--- src/rtl/rsa_engine_arbiter_if.sv ---
// rsa_engine_arbiter_if: requester-side and engine-side signals of the
// RSA engine arbiter, bundled so the arbiter and its environment share one port.
//
// Handshake: a requester raises reqN with dataN stable and keeps both held
// until doneN pulses for one cycle; result/err are valid during that pulse.
// The engine side sees eng_en held high with eng_a/eng_n/eng_e stable until
// the engine answers with a one-cycle eng_ready carrying eng_cipher.
interface rsa_engine_arbiter_if #(
  parameter int DATAWIDTH = 16
);
  logic                 req0;
  logic                 req1;
  logic [DATAWIDTH-1:0] data0;
  logic [DATAWIDTH-1:0] data1;
  logic                 done0;
  logic                 done1;
  logic [DATAWIDTH-1:0] result;
  logic                 err;
  logic                 busy;
  logic                 eng_en;
  logic [DATAWIDTH-1:0] eng_a;
  logic [DATAWIDTH-1:0] eng_n;
  logic [DATAWIDTH-1:0] eng_e;
  logic [DATAWIDTH-1:0] eng_cipher;
  logic                 eng_ready;

  // Arbiter side
  modport master (
    input  req0, req1, data0, data1, eng_cipher, eng_ready,
    output done0, done1, result, err, busy, eng_en, eng_a, eng_n, eng_e
  );

  // Requesters plus engine side
  modport slave (
    output req0, req1, data0, data1, eng_cipher, eng_ready,
    input  done0, done1, result, err, busy, eng_en, eng_a, eng_n, eng_e
  );
endinterface

--- src/rtl/rsa_engine_arbiter.sv ---
// rsa_engine_arbiter: shares one modular-exponentiation engine between an
// encrypt port (0, public exponent) and a decrypt port (1, private exponent).
// Round-robin grant, operand range check, engine enable sequencing, and a
// one-cycle done pulse back to the owning requester.
// Optional engine watchdog: define RSA_ARB_TIMEOUT_EN.
module rsa_engine_arbiter #(
  parameter int DATAWIDTH      = 16,
  parameter int MODULUS        = 1763,
  parameter int PUB_EXP        = 83,
  parameter int PRIV_EXP       = 587
`ifdef RSA_ARB_TIMEOUT_EN
  ,
  parameter int TIMEOUT_CYCLES = 4096
`endif
) (
  input  logic                        clk,
  input  logic                        rst,
  rsa_engine_arbiter_if.master        bus,
  output logic [1:0]                  dbg_state
);

  localparam logic [DATAWIDTH-1:0] MOD_W  = DATAWIDTH'(MODULUS);
  localparam logic [DATAWIDTH-1:0] PUB_W  = DATAWIDTH'(PUB_EXP);
  localparam logic [DATAWIDTH-1:0] PRIV_W = DATAWIDTH'(PRIV_EXP);

  typedef enum logic [1:0] {
    S_IDLE = 2'd0,
    S_LOAD = 2'd1,
    S_RUN  = 2'd2,
    S_DONE = 2'd3
  } state_t;

  state_t               state_q, state_d;
  logic                 eng_en_q, eng_en_d;
  logic [DATAWIDTH-1:0] eng_a_q, eng_a_d;
  logic [DATAWIDTH-1:0] eng_e_q, eng_e_d;
  logic [DATAWIDTH-1:0] result_q, result_d;
  logic                 err_q, err_d;
  logic                 busy_q, busy_d;
  logic                 done0_q, done0_d;
  logic                 done1_q, done1_d;
  logic                 port_q, port_d;   // port owning the current operation
  logic                 last_q, last_d;   // port granted most recently
  logic                 grant1;

`ifdef RSA_ARB_TIMEOUT_EN
  localparam int CNT_W = $clog2(TIMEOUT_CYCLES + 1);
  logic [CNT_W-1:0]     cnt_q, cnt_d;
`endif

  // Next-state and registered-output computation for the arbiter FSM
  always_comb begin
    state_d  = state_q;
    eng_en_d = eng_en_q;
    eng_a_d  = eng_a_q;
    eng_e_d  = eng_e_q;
    result_d = result_q;
    err_d    = err_q;
    done0_d  = 1'b0;
    done1_d  = 1'b0;
    port_d   = port_q;
    last_d   = last_q;
    grant1   = 1'b0;
`ifdef RSA_ARB_TIMEOUT_EN
    cnt_d    = cnt_q;
`endif
    case (state_q)
      S_IDLE: begin
        // The cycle carrying a done pulse is skipped so that a request still
        // held by the finishing port only counts from the following cycle.
        if (!done0_q && !done1_q && (bus.req0 || bus.req1)) begin
          grant1  = bus.req1 && (!bus.req0 || !last_q);
          port_d  = grant1;
          eng_a_d = grant1 ? bus.data1 : bus.data0;
          eng_e_d = grant1 ? PRIV_W : PUB_W;
          state_d = S_LOAD;
        end
      end
      S_LOAD: begin
        if (eng_a_q >= MOD_W) begin
          err_d    = 1'b1;
          result_d = '0;
          state_d  = S_DONE;
        end else begin
          eng_en_d = 1'b1;
          state_d  = S_RUN;
`ifdef RSA_ARB_TIMEOUT_EN
          cnt_d    = '0;
`endif
        end
      end
      S_RUN: begin
        if (bus.eng_ready) begin
          result_d = bus.eng_cipher;
          err_d    = 1'b0;
          eng_en_d = 1'b0;
          state_d  = S_DONE;
        end
`ifdef RSA_ARB_TIMEOUT_EN
        else if (cnt_q == CNT_W'(TIMEOUT_CYCLES - 1)) begin
          result_d = '0;
          err_d    = 1'b1;
          eng_en_d = 1'b0;
          state_d  = S_DONE;
        end else begin
          cnt_d = cnt_q + 1'b1;
        end
`endif
      end
      S_DONE: begin
        done0_d = !port_q;
        done1_d = port_q;
        last_d  = port_q;
        state_d = S_IDLE;
      end
      default: state_d = S_IDLE;
    endcase
    busy_d = (state_d != S_IDLE);
  end

  // State and output registers; reset abandons any in-flight operation
  always_ff @(posedge clk or negedge rst) begin
    if (!rst) begin
      state_q  <= S_IDLE;
      eng_en_q <= 1'b0;
      eng_a_q  <= '0;
      eng_e_q  <= '0;
      result_q <= '0;
      err_q    <= 1'b0;
      busy_q   <= 1'b0;
      done0_q  <= 1'b0;
      done1_q  <= 1'b0;
      port_q   <= 1'b0;
      last_q   <= 1'b1;
`ifdef RSA_ARB_TIMEOUT_EN
      cnt_q    <= '0;
`endif
    end else begin
      state_q  <= state_d;
      eng_en_q <= eng_en_d;
      eng_a_q  <= eng_a_d;
      eng_e_q  <= eng_e_d;
      result_q <= result_d;
      err_q    <= err_d;
      busy_q   <= busy_d;
      done0_q  <= done0_d;
      done1_q  <= done1_d;
      port_q   <= port_d;
      last_q   <= last_d;
`ifdef RSA_ARB_TIMEOUT_EN
      cnt_q    <= cnt_d;
`endif
    end
  end

  assign bus.eng_en = eng_en_q;
  assign bus.eng_a  = eng_a_q;
  assign bus.eng_e  = eng_e_q;
  assign bus.eng_n  = MOD_W;
  assign bus.result = result_q;
  assign bus.err    = err_q;
  assign bus.busy   = busy_q;
  assign bus.done0  = done0_q;
  assign bus.done1  = done1_q;
  assign dbg_state  = state_q;

endmodule

--- src/flat_wrapper.sv ---
// flat-port wrapper written by rule: the top's interface ports become plain ports
module rsa_engine_arbiter_flat 
#(
  parameter int DATAWIDTH      = 16,
  parameter int MODULUS        = 1763,
  parameter int PUB_EXP        = 83,
  parameter int PRIV_EXP       = 587

)
  (clk, rst, dbg_state, bus_req0, bus_req1, bus_data0, bus_data1, bus_eng_cipher, bus_eng_ready, bus_done0, bus_done1, bus_result, bus_err, bus_busy, bus_eng_en, bus_eng_a, bus_eng_n, bus_eng_e);
  rsa_engine_arbiter_if #(.DATAWIDTH(DATAWIDTH)) bus_i ();
  input  logic clk;
  input  logic rst;
  output logic [1:0] dbg_state;
  input wire logic [$bits(bus_i.req0)-1:0] bus_req0;
  input wire logic [$bits(bus_i.req1)-1:0] bus_req1;
  input wire logic [$bits(bus_i.data0)-1:0] bus_data0;
  input wire logic [$bits(bus_i.data1)-1:0] bus_data1;
  input wire logic [$bits(bus_i.eng_cipher)-1:0] bus_eng_cipher;
  input wire logic [$bits(bus_i.eng_ready)-1:0] bus_eng_ready;
  output wire logic [$bits(bus_i.done0)-1:0] bus_done0;
  output wire logic [$bits(bus_i.done1)-1:0] bus_done1;
  output wire logic [$bits(bus_i.result)-1:0] bus_result;
  output wire logic [$bits(bus_i.err)-1:0] bus_err;
  output wire logic [$bits(bus_i.busy)-1:0] bus_busy;
  output wire logic [$bits(bus_i.eng_en)-1:0] bus_eng_en;
  output wire logic [$bits(bus_i.eng_a)-1:0] bus_eng_a;
  output wire logic [$bits(bus_i.eng_n)-1:0] bus_eng_n;
  output wire logic [$bits(bus_i.eng_e)-1:0] bus_eng_e;
  assign bus_i.req0 = bus_req0;
  assign bus_i.req1 = bus_req1;
  assign bus_i.data0 = bus_data0;
  assign bus_i.data1 = bus_data1;
  assign bus_i.eng_cipher = bus_eng_cipher;
  assign bus_i.eng_ready = bus_eng_ready;
  assign bus_done0 = bus_i.done0;
  assign bus_done1 = bus_i.done1;
  assign bus_result = bus_i.result;
  assign bus_err = bus_i.err;
  assign bus_busy = bus_i.busy;
  assign bus_eng_en = bus_i.eng_en;
  assign bus_eng_a = bus_i.eng_a;
  assign bus_eng_n = bus_i.eng_n;
  assign bus_eng_e = bus_i.eng_e;
  rsa_engine_arbiter #(.DATAWIDTH(DATAWIDTH), .MODULUS(MODULUS), .PUB_EXP(PUB_EXP), .PRIV_EXP(PRIV_EXP)) u_core (.clk(clk), .rst(rst), .bus(bus_i), .dbg_state(dbg_state));
endmodule
--- config.mk ---
export PLATFORM = ihp-sg13g2
export DESIGN_NAME = rsa_engine_arbiter_flat
export DESIGN_NICKNAME = d
export VERILOG_FILES = /design/src/rtl/rsa_engine_arbiter_if.sv /design/src/rtl/rsa_engine_arbiter.sv /design/src/flat_wrapper.sv
export SDC_FILE = /design/constraint.sdc
export NUM_CORES = 1
export LEC_CHECK = 0
export BUFFER_PORTS_ARGS = -buffer_cell sg13g2_buf_2
export CAP_MARGIN = 40
export CORE_MARGIN = 24
export CORE_UTILIZATION = 25
export DETAILED_ROUTE_END_ITERATION = 8
export PLACE_DENSITY = 0.46
export SLEW_MARGIN = 5
export SYNTH_ARGS = -nofsm -noshare
export SYNTH_HDL_FRONTEND = slang
export SYNTH_SLANG_ARGS = --single-unit
--- constraint.sdc ---
create_clock -name clk -period 0.8 [get_ports clk]
set_input_delay 0.12 -clock clk [delete_from_list [all_inputs] [get_ports clk]]
set_output_delay 0.12 -clock clk [all_outputs]
set_load 0.02 [all_outputs]
==> out/summary.txt, run 1 <==
Sink Count = 43
RSZ-0062 raised after global routing = yes
Post-CTS Hold Fix Bufs = 0
Max Fclk = 0.995 GHz
H-tree depth = 3
Area contributors post-synth = dfrbpq_1 48%, mux2_1 13%, a21oi_1 6.9%
Initial antenna violation count = 0
Worst-path clk slew = 0.04 ns
Synthesis warning total = 1
Finished Layout Cells = 408
Top cell type by total area after synthesis = dfrbpq_1
Mean Syn Cell Area = 17.0 um^2
Vias in the first global route = 2313
Worst Skew = 0.00512 ns
Initial core utilization = 25.7%
Max clock buf depth = 2
Post-route ant nets = 0
Area of the core = 16900 um^2
Register area = 2120 um^2
Drt wl/cell = 27.7 um
Global-route wire length before repair = 16300 um
#FFs+latches synth = 43
Rel. slew slack = 93.1%
# Taps = 0
IR drop worst, VDD = 10900 uV
Tcrit/Tclk final = 126%
Pwr Density = 1640 nW/um^2
DP HPWL = 9530 um
Top-count cell post-synth = dfrbpq_1
Final setup TNS = -5.05 ns
Static Leak = 714 nW
Post-Synthesis Cells = 255
Post-Route WL = 11300 um
Sequential fraction of the synthesis area = 48.5%
DRC viols = 0
Setup CP Type = flip-flop to flip-flop
Root buffer cell = buf_4
Number of I/O port buffers = 97
Max Slew Vio Count = 0
FF-to-FF setup slack = -0.21 ns
Total of max-cap violations = 0
Setup WS post-layout = -0.206 ns
Grt ovf = 0
Ys flop type = dfrbpq_1
Outcome = finished with violations
Worst Path Max Fanout = 8
P&R area growth vs syn = 37.3%
Worst EP arrival = 1.10 ns
Startpoint types = flip-flop
Diode count = 0
Multi-input gate area = 1770 um^2
CP Data Required Time = 0.89 ns
GPL Wtd Cong = 0.544
Die X = 180 um
Slew @ Worst Pin = 0.172 ns
Final core occ = 35.3%
Max-fanout violation count = 0
CTS tree = done
Post-synth cell types = 26
Crit path capture type = flip-flop
FP Rows = 34
Post-route minimum period = 1.01 ns
CTS Buf Count = 9
Clock latency on the worst-skew pair = 0.23 ns
Synth cell count leaders = 43 x dfrbpq_1, 36 x buf_1, 33 x a21oi_1
Top Ports = 124
Die Ht = 180 um
Type of the most critical hold path = primary input to async pin
Die area = 32300 um^2
Dpl cells = 389
Synthesized cell area = 4350 um^2
Pre-antenna DRT Iters = 4
Starting DRT DRC Count = 56
Failing checks = setup timing
Share of cells above drive strength 1 = 37.5%
Final hold vios = 0
Fillers = 1131
Final Setup Violations = 39
All-Layer GR Usage = 4.71%
Via count = 2024
Largest net degree at the start of global routing = 9
Vias per inst = 4.96
Final net count = 457
Top-area cell type share of the netlist area = 48.5%
## cell usage in the layout (no fill, tap or decap)
master and count:
buf_2 104, buf_1 35, a21oi_1 33, dfrbpq_1 33, mux2_1 32, nand2_1 23
o21ai_1 21, nand2b_1 20, tielo 19, nand3_1 18, buf_4 17, buf_8 13
dfrbpq_2 10, inv_1 8, tiehi 7, nor4_2 3, nor2b_1 2, buf_16 2
nand2_2 1, a221oi_1 1, xor2_1 1, and3_1 1, nor2_1 1, or2_2 1
nor2b_2 1, mux2_2 1
## worst max-delay path: stages, from the launching register on
cell      delay [ns]
dfrbpq_2        0.19
nor4_2          0.15
a221oi_1        0.13
or2_2           0.21
buf_8           0.11
o21ai_1         0.09
## registers in the layout, indices dropped and copies added, names as in the netlist
signal             cells
u_core.bus.eng_a      16
u_core.bus.result     16
u_core.bus.eng_e       3
u_core.dbg_state       2
u_core.bus.busy        1
u_core.bus.done0       1
u_core.bus.done1       1
u_core.bus.eng_en      1
u_core.bus.err         1
u_core.last_q          1
## final timing paths
kind                                          start                   end  depth (start not counted)
max in group asynchronous                       rst       u_core.bus.busy                          3
worst max register to register  u_core.bus.eng_a[2]  u_core.bus.result[4]                          5
worst max-delay path            u_core.bus.eng_a[2]  u_core.bus.result[4]                          5
min in group clk                  bus_eng_cipher[1]  u_core.bus.result[1]                          5
worst min register to register       u_core.bus.err        u_core.bus.err                          2
worst min-delay path                            rst   u_core.dbg_state[0]                          1
## routing by layer
metal / track usage (%) / vias to the layer above / routed length (um)
Metal1: - / 1152 / -
Metal2: 10.7 / 868 / 5600
Metal3: 8.39 / 4 / 5620
Metal4: 0 / 0 / 80
Metal5: 0 / - / 0
## report_power, final
group	internal (W)	switching, W	total, W
clock network	0.000446	0.000472	0.000918
logic	0.00224	0.00206	0.00430
registers	0.00418	0.000370	0.00455
total	0.00687	0.00290	0.00977
## cell families (layout without fill, tap and decap cells)
kind of cell / after synthesis / after routing / synth area share [%]
AOI/OAI and AO/OA: 55 / 55 / 11.6
xor gates and xnor gates: 1 / 1 / 0.334
buffers and inverters: 50 / 179 / 11.0
DFF: 43 / 43 / 48.5
muxes: 33 / 33 / 13.8
other: 2 / 26 / 0.334
and+or+nand+nor: 71 / 71 / 14.4
## per-stage QoR
stage          hold slack [ns]  total power (W)  cell area (um^2)  worst slack (ns)
2_1_floorplan            0.217          0.00699              4600            -0.129
3_3_place_gp             0.280          0.00847              5580            -0.213
3_5_place_dp             0.282          0.00849              5580            -0.209
4_1_cts                  0.149          0.00975              5890            -0.210
5_1_grt                  0.147           0.0104              5970            -0.280
6_report                 0.156          0.00977              5970            -0.206
## timing repair
item | 4_1_cts | 5_1_grt
endpoints found under the setup margin | 42 | 44
pin swaps | 7 | 7
gates resized for setup | 18 | 13
setup buffers | 4 | 4
## final cells by class
class | count | area share (%)
clock buffer | 10 | 2.31
clock inverter | 5 | 0.456
inverter | 3 | 0.274
multi-input combinational | 160 | 29.6
sequential | 43 | 35.6
tie | 26 | 3.16
timing repair buffer | 161 | 28.5
(Power assumes the default switching activity.)
==> run 2, diff against run 1 <==
==> constraint.sdc (replaced) <==
create_clock -name clk -period 0.8 [get_ports clk]
set_input_delay 0.04 -clock clk [delete_from_list [all_inputs] [get_ports clk]]
set_output_delay 0.04 -clock clk [all_outputs]
set_load 0.02 [all_outputs]
==> out/summary.txt, run 2 (synthesis gave the netlist of run 1 again) <==
Worst Path Max Fanout = 5 (was 8)
Via count = 2092 (was 2024)
Post-route minimum period = 0.955 ns (was 1.01 ns)
Commonest non-fill, non-tap cells in the layout = 105 x buf_2, 41 x buf_1, 36 x dfrbpq_1 (was 104 x buf_2, 35 x buf_1, 33 x a21oi_1, 33 x dfrbpq_1, 32 x mux2_1)
Startpoint types = flip-flop (unchanged)
Area of the core = 16900 um^2 (unchanged)
Drt wl/cell = 27.5 um (was 27.7 um)
GPL Wtd Cong = 0.548 (was 0.544)
Root buffer cell = buf_4 (unchanged)
Sink Count = 43 (unchanged)
P&R area growth vs syn = 38.8% (was 37.3%)
Power Internal = 0.00688 W (was 0.00687 W)
CTS Buf Count = 9 (unchanged)
Static Leak = 715 nW (was 714 nW)
Slowest-stage cell, CP = or2_2 (unchanged)
Final setup TNS = -4.26 ns (was -5.05 ns)
Failing checks = setup timing (unchanged)
Slew @ Worst Pin = 0.213 ns (was 0.172 ns)
Worst EP arrival = 1.05 ns (was 1.10 ns)
CP Data Required Time = 0.90 ns (was 0.89 ns)
Setup CP Type = flip-flop to flip-flop (unchanged)
Vias per inst = 5.05 (was 4.96)
Pre-antenna DRT Iters = 4 (unchanged)
Post-route cell area = 6030 um^2 (was 5970 um^2)
Final net count = 463 (was 457)
Routed Metal2 length = 5580 um (was 5600 um)
FF-to-FF setup slack = -0.16 ns (was -0.21 ns)
Tcrit/Tclk final = 119% (was 126%)
Number of I/O port buffers = 97 (unchanged)
Max-fanout violation count = 0 (unchanged)
Dpl cell area = 5680 um^2 (was 5580 um^2)
Initial antenna violation count = 0 (unchanged)
Cell chain of the critical path = nor4_2 -> a221oi_1 -> or2_2 -> buf_1 -> o21ai_1 (was nor4_2 -> a221oi_1 -> or2_2 -> buf_8 -> o21ai_1)
Global-route wire length before repair = 16200 um (was 16300 um)
Flop pwr share = 46.2% (was 46.6%)
RSZ-0062 raised after global routing = yes (unchanged)
Max clock buf depth = 2 (unchanged)
H-tree depth = 3 (unchanged)
FF-to-FF Start = u_core.bus.eng_a[2] (unchanged)
Initial core utilization = 25.7% (unchanged)
DRC viols = 0 (unchanged)
Max Fclk = 1.05 GHz (was 0.995 GHz)
Die Ht = 180 um (unchanged)
Post-Route WL = 11400 um (was 11300 um)
Slowest stage delay, CP = 0.20 ns (was 0.21 ns)
Critical Path Source = u_core.bus.eng_a[2] (unchanged)
Largest net degree at the start of global routing = 9 (unchanged)
Crit path capture type = flip-flop (unchanged)
IR drop worst, VDD = 18000 uV (was 10900 uV)
Commonest non-fill, non-tap cell in the layout = buf_2 (unchanged)
CTS tree = done (unchanged)
Diode count = 0 (unchanged)
Pwr Density = 1630 nW/um^2 (was 1640 nW/um^2)
Share of cells above drive strength 1 = 36.2% (was 37.5%)
Vias in the first global route = 2354 (was 2313)
Critical path's top delay family = simple AND/OR/NAND/NOR gates (unchanged)
Post-route ant nets = 0 (unchanged)
Max Slew Vio Count = 0 (unchanged)
Fillers = 1111 (was 1131)
WHS = 0.0289 ns (was 0.156 ns)
Post-CTS Hold Fix Bufs = 0 (unchanged)
DP HPWL = 9760 um (was 9530 um)
CP Buf/Inv Count = 1 (unchanged)
Worst Skew = 0.00555 ns (was 0.00512 ns)
P_sw = 0.00293 W (was 0.00290 W)
Total of max-cap violations = 0 (unchanged)
# Taps = 0 (unchanged)
Final hold vios = 0 (unchanged)
WL Metal4 = 1 um (was 80 um)
Starting DRT DRC Count = 133 (was 56)
Grt ovf = 0 (unchanged)
Die area = 32300 um^2 (unchanged)
Switching part of the total = 29.9% (was 29.7%)
Type of the most critical hold path = primary input to async pin (unchanged)
Top Ports = 124 (unchanged)
Gate power share = 44.3% (was 44.0%)
Die X = 180 um (unchanged)
Metal3 WL = 5810 um (was 5620 um)
Outcome = finished with violations (unchanged)
Final Total Pwr = 0.00981 W (was 0.00977 W)
Worst-path clk slew = 0.05 ns (was 0.04 ns)
Post-Place Setup Slack = -0.212 ns (was -0.209 ns)
Clk pwr share = 9.5% (was 9.4%)
Max Used Layer = Metal5 (was Metal4)
FP Rows = 34 (unchanged)
Final Setup Violations = 36 (was 39)
Clock latency on the worst-skew pair = 0.23 ns (about the same)
All-Layer GR Usage = 4.70% (was 4.71%)
Setup WS post-layout = -0.155 ns (was -0.206 ns)
Rel. slew slack = 91.5% (was 93.1%)
==> run 2: changes by cell type in the layout (fill, tap and decap cells not counted) <==
cell      previous run  this run
buf_2              104       105
buf_1               35        41
dfrbpq_1            33        36
buf_16               2         3
buf_4               17        15
dfrbpq_2            10         7
==> run 2: layout make-up <==
type,count,area [um^2],share of cell area [%]
clock inverter,5,27.2,0.451
multi-input combinational,160,1770,29.3
sequential,43,2120,35.1
timing repair buffer,167,1770,29.4
tie,26,189,3.13
inverter,3,16.3,0.271
clock buffer,10,138,2.29
==> run 2: worst paths after layout <==
check                                         to  depth (start not counted)
max                        u_core.bus.result[11]                          5
min                          u_core.bus.eng_a[6]                          1
max reg2reg                u_core.bus.result[11]                          5
min reg2reg                       u_core.bus.err                          2
max in group asynchronous   u_core.bus.result[6]                          3
min in group clk           u_core.bus.result[13]                          5
==> run 2: power by group through the flow <==
stage	Sequential (W)	Clock [W]	Combinational, W
after floorplan	0.00503	0	0.00196
after global placement	0.00457	0	0.00407
after detailed placement	0.00459	0	0.00408
after CTS	0.00455	0.000969	0.00434
after global routing	0.00462	0.00105	0.00476
final	0.00454	0.000929	0.00434
==> run 2: routing by layer <==
metal	up-vias	GRT usage, %
Metal1	1167	-
Metal2	921	10.5
Metal3	2	8.49
Metal4	2	0
Metal5	-	0
==> run 2: worst register-to-register path, delay by kind of cell (launching register included) <==
kind,cells,stage delay (ns)
simple gates,2,0.33
flops,1,0.19
compound gates,2,0.21
buf+inv,1,0.09
==> run 2: per-stage QoR <==
| stage | instances | util (%) |
|---|---|---|
| 2_1_floorplan | 279 | - |
| 3_3_place_gp | 396 | 33.6 |
| 3_5_place_dp | 396 | 33.6 |
| 4_1_cts | 414 | 35.5 |
| 5_1_grt | 414 | 35.7 |
| 6_report | 414 | 35.7 |
==> run 2: what timing repair did <==
item	CTS	global route
pin swaps	8	5
endpoints found under the hold margin	0	0
setup buffers	3	1
resized for setup	15	5
setup endpoints to repair	38	41
==> run 3, diff against run 2 <==
Settings changed: CTS_BUF_LIST set to sg13g2_buf_2.
==> out/summary.txt, run 3 (synthesis gave the netlist of run 1 again) <==
Outcome = finished with violations (unchanged)
Failing checks = setup timing (unchanged)
Die area = 32300 um^2 (unchanged)
Diode count = 0 (unchanged)
Commonest non-fill, non-tap cells in the layout = 116 x buf_2, 36 x buf_1, 34 x dfrbpq_1 (was 105 x buf_2, 41 x buf_1, 36 x dfrbpq_1)
Type of the most critical hold path = primary input to flip-flop (was primary input to async pin)
Pwr Density = 1610 nW/um^2 (was 1630 nW/um^2)
# Taps = 0 (unchanged)
Share of cells above drive strength 1 = 37.8% (was 36.2%)
Max clock buf depth = 2 (unchanged)
Via count = 2069 (was 2092)
Rel. slew slack = 91.6% (was 91.5%)
Max-fanout violation count = 0 (unchanged)
Vias in the first global route = 2354 (unchanged)
Max Slew Vio Count = 0 (unchanged)
Crit path to = u_core.bus.result[13] (was u_core.bus.result[11])
Worst Reg-to-Reg Cells = 5 (unchanged)
DP HPWL = 9760 um (unchanged)
Setup WS post-layout = -0.152 ns (was -0.155 ns)
Grt ovf = 0 (unchanged)
Initial antenna violation count = 0 (unchanged)
Worst reg2reg endpoint = u_core.bus.result[13] (was u_core.bus.result[11])
H-tree depth = 3 (unchanged)
Setup CP Type = flip-flop to flip-flop (unchanged)
Dpl cell area = 5680 um^2 (unchanged)
Static Leak = 712 nW (was 715 nW)
Critical Path Source = u_core.bus.eng_a[3] (was u_core.bus.eng_a[2])
GPL Wtd Cong = 0.548 (unchanged)
P&R area growth vs syn = 40.3% (was 38.8%)
WHS = 0.0552 ns (was 0.0289 ns)
All-Layer GR Usage = 4.70% (about the same)
Final Setup Violations = 38 (was 36)
Startpoint types = flip-flop (unchanged)
Commonest non-fill, non-tap cell in the layout = buf_2 (unchanged)
Top Ports = 124 (unchanged)
CP Data Required Time = 0.93 ns (was 0.90 ns)
Die Ht = 180 um (unchanged)
Final core occ = 36.1% (was 35.7%)
Register area = 2120 um^2 (about the same)
DRC viols = 0 (unchanged)
Pre-antenna DRT Iters = 4 (unchanged)
Post-route ant nets = 0 (unchanged)
Vias per inst = 4.99 (was 5.05)
CTS Buf Count = 9 (unchanged)
Sink Count = 43 (unchanged)
Crit path capture type = flip-flop (unchanged)
Worst Skew = 0.0107 ns (was 0.00555 ns)
Root buffer cell = buf_2 (was buf_4)
Area of the core = 16900 um^2 (unchanged)
Number of I/O port buffers = 97 (unchanged)
CTS tree = done (unchanged)
Initial core utilization = 25.7% (unchanged)
Clock latency on the worst-skew pair = 0.26 ns (was 0.23 ns)
Post-route minimum period = 0.952 ns (was 0.955 ns)
IR drop worst, VDD = 15800 uV (was 18000 uV)
Largest net degree at the start of global routing = 9 (unchanged)
Drt wl/cell = 27.6 um (was 27.5 um)
Post-route cell area = 6100 um^2 (was 6030 um^2)
Worst-path clk slew = 0.07 ns (was 0.05 ns)
Fillers = 1108 (was 1111)
Multi-input gate area = 1770 um^2 (unchanged)
Final net count = 464 (was 463)
Max Fclk = 1.05 GHz (about the same)
FF-to-FF Start = u_core.bus.eng_a[3] (was u_core.bus.eng_a[2])
RSZ-0062 raised after global routing = yes (unchanged)
Die X = 180 um (unchanged)
Total of max-cap violations = 0 (unchanged)
FF-to-FF setup slack = -0.15 ns (was -0.16 ns)
Final setup TNS = -4.34 ns (was -4.26 ns)
Starting DRT DRC Count = 103 (was 133)
Worst EP arrival = 1.08 ns (was 1.05 ns)
Slew @ Worst Pin = 0.212 ns (was 0.213 ns)
Final hold vios = 0 (unchanged)
FP Rows = 34 (unchanged)
Tcrit/Tclk final = 119% (about the same)
Post-Route WL = 11500 um (was 11400 um)
Worst Path Max Fanout = 8 (was 5)
Global-route wire length before repair = 16300 um (was 16200 um)
## run 3: worst min-delay path by stage
stage                      startpoint  slack (ns)  cells after the start              endpoint
floorplan                         rst        0.14                      0       u_core.bus.busy
global placement                  rst        0.27                      1   u_core.bus.eng_a[6]
detailed placement                rst        0.27                      1   u_core.bus.eng_a[6]
CTS                      bus_data0[9]        0.04                      3   u_core.bus.eng_a[9]
global route             bus_data0[9]        0.03                      3   u_core.bus.eng_a[9]
finish              bus_eng_cipher[5]        0.06                      5  u_core.bus.result[5]
## run 3: area by class of cell
| cell class | instances | share of cell area [%] |
|---|---|---|
| clock buffers | 10 | 1.49 |
| clock inverters | 5 | 0.446 |
| inverters | 3 | 0.268 |
| multi-input cells | 160 | 29.0 |
| flip-flops and latches | 43 | 34.8 |
| tie cells | 26 | 3.09 |
| repair buffers | 168 | 30.9 |
## run 3: critical path: stages (launching register included)
cell,delay (ns)
dfrbpq_2,0.20
nor4_2,0.13
a221oi_1,0.12
or2_2,0.20
buf_8,0.10
o21ai_1,0.08
## run 3: routing by layer
metal / vias to the layer above / wire [um] / share of wire, % / global-route usage (%)
Metal1: 1168 / - / - / -
Metal2: 889 / 5650 / 49 / 10.5
Metal3: 10 / 5780 / 50 / 8.49
Metal4: 2 / 10 / 0.087 / 0
Metal5: - / 6 / 0.052 / 0
## run 3: through the flow
stage          power, W  setup WS (ns)  std cells
2_1_floorplan   0.00699         -0.129        279
3_3_place_gp    0.00864         -0.158        396
3_5_place_dp    0.00867         -0.212        396
4_1_cts         0.00967         -0.189        416
5_1_grt          0.0104         -0.269        415
6_report        0.00980         -0.152        415
## run 3: power breakdown
| part | internal [W] | switching [W] |
|---|---|---|
| clock | 0.000265 | 0.000465 |
| sequential | 0.00416 | 0.000383 |
| combinational | 0.00244 | 0.00210 |
| total | 0.00686 | 0.00294 |
## run 3: timing repair
| item | CTS | global route |
|---|---|---|
| setup buffers | 4 | 4 |
| pin swaps | 9 | 5 |
| hold buffers | 1 | 0 |
| endpoints found under the setup margin | 38 | 43 |
| endpoints found under the hold margin | 3 | 0 |
| resized for setup | 16 | 16 |
